File: src/rtl/register_file.sv
// RV32I integer register file for the Decode stage.
// 2**ADDR_WIDTH general-purpose registers of DATA_WIDTH bits each, with x0 hardwired to zero.
// There are two combinational read ports (rs1/rs2) and one synchronous write port driven by writeback.
// With BYPASS=1, a read of the register being written in the same cycle returns write_data.
// This hides the WB->ID hazard.
// Reset is asynchronous and active-low. It clears every register and forces both reads to zero.
module register_file #(
  parameter int DATA_WIDTH = 32,
  parameter int ADDR_WIDTH = 5,
  parameter bit BYPASS     = 1'b1
) (
  input  logic                  clock,
  input  logic                  reset,
  input  logic [ADDR_WIDTH-1:0] rs1_address,
  input  logic [ADDR_WIDTH-1:0] rs2_address,
  input  logic [ADDR_WIDTH-1:0] write_address,
  input  logic [DATA_WIDTH-1:0] write_data,
  input  logic                  write_enable,
  output logic [DATA_WIDTH-1:0] rs1,
  output logic [DATA_WIDTH-1:0] rs2
);

  localparam int NUM_REGS = 1 << ADDR_WIDTH;

  logic [DATA_WIDTH-1:0] r_regs [NUM_REGS];

  // A write only counts when out of reset, strobed, and not aimed at x0.
  // The same qualifier gates the bypass, so a discarded write is never forwarded either.
  logic w_write_hit;
  assign w_write_hit = reset & write_enable & (write_address != '0);

  // Storage: async clear, then one write per rising edge.
  always_ff @(posedge clock or negedge reset) begin
    if (!reset) begin
      for (int i = 0; i < NUM_REGS; i++) begin
        r_regs[i] <= '0;
      end
    end else if (w_write_hit) begin
      r_regs[write_address] <= write_data;
    end
  end

  // Read port 1: x0 and reset read zero; otherwise forward the in-flight write or the stored value.
  always_comb begin
    rs1 = '0;
    if (reset && (rs1_address != '0)) begin
      if (BYPASS && w_write_hit && (rs1_address == write_address)) begin
        rs1 = write_data;
      end else begin
        rs1 = r_regs[rs1_address];
      end
    end
  end

  // Read port 2: identical rule, independent address.
  always_comb begin
    rs2 = '0;
    if (reset && (rs2_address != '0)) begin
      if (BYPASS && w_write_hit && (rs2_address == write_address)) begin
        rs2 = write_data;
      end else begin
        rs2 = r_regs[rs2_address];
      end
    end
  end

endmodule

File: config.mk
export PLATFORM = asap7
export DESIGN_NAME = register_file
export DESIGN_NICKNAME = d
export VERILOG_FILES = /design/src/rtl/register_file.sv
export SDC_FILE = /design/constraint.sdc
export NUM_CORES = 2
export LEC_CHECK = 0
export ABC_CLOCK_PERIOD_IN_PS = 450
export BUFFER_PORTS_ARGS = -buffer_cell BUFx2_ASAP7_75t_R
export CAP_MARGIN = 30
export CORE_MARGIN = 1
export CORE_UTILIZATION = 50
export CORNER = TC
export CTS_BUF_LIST = BUFx4_ASAP7_75t_R BUFx8_ASAP7_75t_R BUFx16f_ASAP7_75t_R
export DETAILED_ROUTE_END_ITERATION = 6
export PLACE_DENSITY_LB_ADDON = 0.3
export SLEW_MARGIN = 20
export SYNTH_ARGS = -nofsm -noshare
export SYNTH_HDL_FRONTEND = slang
export SYNTH_SLANG_ARGS = --single-unit
File: constraint.sdc
# times in ps, capacitances in fF
create_clock -name clock -period 450 [get_ports clock]
set_clock_uncertainty 20 [all_clocks]
set_input_delay 90 -clock clock [delete_from_list [all_inputs] [get_ports clock]]
set_output_delay 90 -clock clock [all_outputs]
set_load 2 [all_outputs]
== After elaboration in Yosys (flattened, before gate mapping) ==
Cells that the tools add are included.

* Latch bits: 0
* Register bits after elaboration: 1,024
* Output and inout port bits: 64
* Word-level logic and storage cells: 64
* ROM bits: 0
* Memories kept: 0
* RAM bits: 0

* Bitwise operators: 5
* Order comparisons: 4
* Reduce and logical (&&, ||, !) cells: 8
* Shifts and indexed selects: 0
* $mul: 0
* Equality and inequality tests: 2
* Muxes and demuxes: 13
* Add/sub/neg operators: 0
* Div/mod/pow operators: 0

{| class="wikitable"
|+ Operator list
! cell !! number
|-
| $bwmux 1024 || 1
|-
| $bmux 32 s5 || 2
|-
| $mux 32 || 9
|-
| $demux 32 s5 || 1
|-
| $ge 6x6->1 const B || 3
|-
| $not 5->6 || 3
|-
| $reduce_bool 5->1 || 3
|-
| $eq 5x5->1 || 2
|-
| $lt 6x1->1 const B || 1
|-
| $logic_and 1x1->1 || 5
|-
| $and 1x1->1 || 2
|}

== Depth between registers and ports, before layout ==
* Depth in word-level cells: 6
* Depth in mapped cells: 10
* Mapped depth without buffers: 6

== Worst setup path after synthesis ==
OpenSTA, ideal clock, no wires.

* Kind: input to output
* Start: input rs1_address[1]
* End: output rs1[15]
* Setup slack: 12.8 ps
* Data arrival time: 327.2 ps
* Stages: 9
* Buffers on the path: 3
* Cells stage by stage: BUFx3 > INVx2 > BUFx3 > BUFx3 > NAND2x1 > OA211x2 > OR5x1 > OA211x2 > OA31x2

* Longest elaborated chain between the ends: 6
* Elaborated cells between the ends (all ways): 10
* Classes of those cells: eq/ne: 1; mux: 5; bitwise: 1; reduce/logical: 3

{| class="wikitable"
|+ RTL lines
! element !! RTL line !! text
|-
| start: declaration || 14 || <nowiki>input logic [ADDR_WIDTH-1:0] rs1_address,</nowiki>
|-
| $not 5->6 (implied by the code) || 50 || <nowiki>rs1 = r_regs[rs1_address];</nowiki>
|-
| $bmux 32 s5 || 50 ||
|-
| $mux 32 (implied by the code) (2 in series) || 50 ||
|-
| $mux 32 || 47 || <nowiki>if (BYPASS && w_write_hit && (rs1_address == write_address)) begin</nowiki>
|-
| $mux 32 * || 46 || <nowiki>if (reset && (rs1_address != '0)) begin</nowiki>
|-
| end: declaration || 19 || <nowiki>output logic [DATA_WIDTH-1:0] rs1,</nowiki>
|}

Mark *: on every way between the ends. The rest lies on a longest branch, timed or not. The select of a mux whose other input is x is not followed.

== Worst setup path after layout ==
* Start: input rs2_address[1]
* End: output rs2[10]

* Longest elaborated chain between the ends: 6
* Elaborated cells between the ends (all ways): 10
* Classes of those cells: eq/ne: 1; mux: 5; bitwise: 1; reduce/logical: 3

{| class="wikitable"
|+ RTL lines
! element !! RTL line !! text
|-
| start: declaration || 15 || <nowiki>input logic [ADDR_WIDTH-1:0] rs2_address,</nowiki>
|-
| $not 5->6 (implied by the code) || 62 || <nowiki>rs2 = r_regs[rs2_address];</nowiki>
|-
| $bmux 32 s5 || 62 ||
|-
| $mux 32 (implied by the code) (2 in series) || 62 ||
|-
| $mux 32 || 59 || <nowiki>if (BYPASS && w_write_hit && (rs2_address == write_address)) begin</nowiki>
|-
| $mux 32 * || 58 || <nowiki>if (reset && (rs2_address != '0)) begin</nowiki>
|-
| end: declaration || 20 || <nowiki>output logic [DATA_WIDTH-1:0] rs2</nowiki>
|}

Marked as above.

==> results.tsv <==
metric	value	unit
synthesized cell area	916	µm²
Hold Crit Depth	2	
final count of hold timing violations	0	
Filler cells	9030	
die height	44.8	µm
CTS root buf	BUFx16f	
Residual DRC	1	
CP Capture Type	output pin	
Top Usage Layer GRT	M2	
GR Util M4	0.0773	
CP Launch Type	input port	
die width	44.8	µm
Most used DFF post-synth	DFFASRHQNx1	
Boundary Pins	114	
top flop regs	r_regs x992	
CTS HTree Levels	2	
Yosys warning count	1	
Clock Pin Slew Worst Setup and Hold Paths	16	ps
worst skew pair latency	97	ps
R2R Setup Slk	270	ps
grt M2 use	0.406	
Std-Cell Rows	158	
CTS tree	built	
Slew HR	0.102	
post-synthesis xor/xnor area fraction	0.00175	
VDD IR max	6.44	mV
Final ANT Viol Nets	0	
Reg power frac	0.431	
CP arrival	398	ps
PnR worst setup slack	-57.9	ps
Worst EP required	340	ps
Initial DRC Count	2529	
max reg flops	992	
register bit total from synthesis	992	
RR Startpoint	r_regs[338]	
WHS	12.5	ps
clock buffer depth	3	
Total GRT Usage	0.178	
P_sw	2.77	mW
crit-path max FO	34	
Distinct cells, synth	42	
HPWL after detailed placement	20400	µm
share of layout cells above drive strength 1	0.305	
Syn Inst Count	6975	
f_max	1.97	GHz
die area	2010	µm²
area share of fa/ha/maj cells after synthesis	0	
drt total wl	32000	µm
Largest Register	r_regs	
R2R depth	4	
failing checks	design-rule violations, negative setup slack	
Port Buffers	113	
worst min-delay path category	input port to flip-flop	
combinational family with the most area after synthesis	compound AO/OA/AOI/OAI gates	
GR Overflow Total	0	
clk sinks	992	
fin crit period	508	ps
grt M3 use	0.356	
Syn-to-layout area delta	19.7	%
Leak	849	nW
first-pass GRT wire length	43000	µm
largest net degree at the start of global routing	131	
RSZ-0062 raised after global routing	yes	
DRT Pass-1 Iters	7	
Worst Hold Path EP	r_regs[675]	
syn avg cell area	0.131	µm²
Initial Utilization	0.502	
routed length per placed instance	3.60	µm
Inserted Diodes	0	
switch share	0.325	
Logic pwr share	0.331	
# setup viols final	64	
Num CTS Buffers	57	
pre-CTS WS	-67.3	ps
vias in the first global route	64300	
Power Total	8.51	mW
max-cap violations	0	
Max Transition Viols Final	0	
Tcrit/Tclk final	1.13	
async set or reset register ratio after synthesis	1.00	
worst slew pin tran	287	ps
Setup CP Type	input port to output pin	
Clk pwr share	0.238	
RePlAce Congestion	0.645	
post-synthesis sequential area ratio	0.410	
Simple-Gate Fraction of Synth Area	0.225	
vias	79000	
vias per cell	8.88	
final-stage net count	8500	
Min-Delay Startpoint	write_data[3]	
area of the core	1820	µm²
Pwr Density	7760	nW/µm²
outcome	finished, violations left	
reg-to-reg critical path endpoint	r_regs[338]	
P_int	5.74	mW
Compound-Gate Fraction of Synth Area	0.284	
==> worst max-delay path, stage by stage <==
cell and delay, ps:
BUFx12f 18, BUFx6f 30, OA211x2 64, OA33x2 41, AND4x1 20, OR4x1 47, OA211x2 43, BUFx6f 19
==> cell usage after synthesis (all sizes together) (13+ instances only) <==
library cell  count  area share
AOI22            22      0.0035
NOR2           1043        0.10
OA211           672       0.086
AND2            241       0.023
AND4             13      0.0014
OA21            244       0.027
AO22             22      0.0032
INV             438       0.021
OR2              74      0.0071
AO222            17      0.0032
AND3             85      0.0081
AO221            53      0.0084
AO32             21      0.0027
NAND2           698       0.067
AO21           1318        0.13
OA33             33      0.0053
AOI211           51      0.0097
OR3              67      0.0064
OAI21            35      0.0045
OR5              17      0.0022
DFFASRHQN       992        0.41
OR4              79      0.0088
BUF             701       0.058
==> repair_timing <==
action                                  in CTS  in global routing
endpoints found under the setup margin      64                 64
gates cloned                                33                 56
hold buffers                                 4                  0
resized for setup                          400                274
hold endpoints to repair                     6                  0
setup buffers                              201                103
pin swaps                                  301                169
==> cell type report <==
type	count	area, µm²	area share
Clock buffer	79	21.7	0.0198
Clock inverter	26	2.10	0.00191
Inverter	438	19.8	0.0181
Multi-Input combinational cell	4844	471	0.429
Sequential cell	992	376	0.343
Tap cell	396	11.5	0.0105
Tie cell	992	43.4	0.0396
Timing Repair Buffer	1123	151	0.138
Timing Repair inverter	2	0.233	0.000213
==> power by group through the flow <==
stage / clock, mW / combinational [mW] / sequential [mW]
floorplan: 0 / 2.02 / 3.65
global placement: 0 / 2.39 / 3.73
detailed placement: 0 / 2.42 / 3.72
CTS: 2.01 / 2.66 / 3.66
global route: 2.09 / 2.90 / 3.69
finish: 2.03 / 2.81 / 3.67
==> cell families (layout without fill, tap and decap cells) <==
family                    count (synthesis)  in the layout
xor gates and xnor gates                 10             10
other                                     1            992
AOI/OAI and AO/OA                      2512           2512
buffers and inverters                  1139           1668
and+or+nand+nor                        2321           2322
DFF                                     992            992
==> worst max-delay path by stage <==
stage                         from  endpoint  slack [ps]  depth (start not counted)
global placement    rs2_address[0]   rs2[16]         -67                         10
finish              rs2_address[1]   rs2[10]         -58                          8
global route        rs2_address[0]   rs2[10]         -56                         11
floorplan           rs1_address[1]   rs1[15]          13                          9
detailed placement  rs2_address[0]   rs2[16]         -67                         10
CTS                    r_regs[362]   rs2[10]         -53                          7
==> cells in the final DEF, fill, tap and decap left out, drive strengths merged, types with 51 or more instances in the layout <==
master | synthesis | layout
AO21 | 1318 | 1318
BUF | 701 | 1202
NOR2 | 1043 | 1043
DFFASRHQN | 992 | 992
TIEHI | 1 | 992
NAND2 | 698 | 698
OA211 | 672 | 672
INV | 438 | 466
OA21 | 244 | 244
AND2 | 241 | 242
AND3 | 85 | 85
OR4 | 79 | 79
OR2 | 74 | 74
OR3 | 67 | 67
AO221 | 53 | 53
AOI211 | 51 | 51
==> routing by layer <==
metal / vias to the layer above / wire length (µm)
M1: 25800 / -
M2: 43000 / 8870
M3: 9128 / 15100
M4: 951 / 6760
M5: 72 / 1110
M6: 12 / 83
M7: - / 23
==> through the flow <==
stage	setup TNS, ps	util	cell area [µm²]	std cells
final	-2518	0.601	1100	8892
after global placement	-3304	0.548	1000	8396
after global routing	-2572	0.601	1100	8892
after CTS	-2102	0.584	1070	8738
after floorplan	0	-	960	7966
after detailed placement	-3408	0.548	1000	8396
Power figures use the tool's default switching activity.
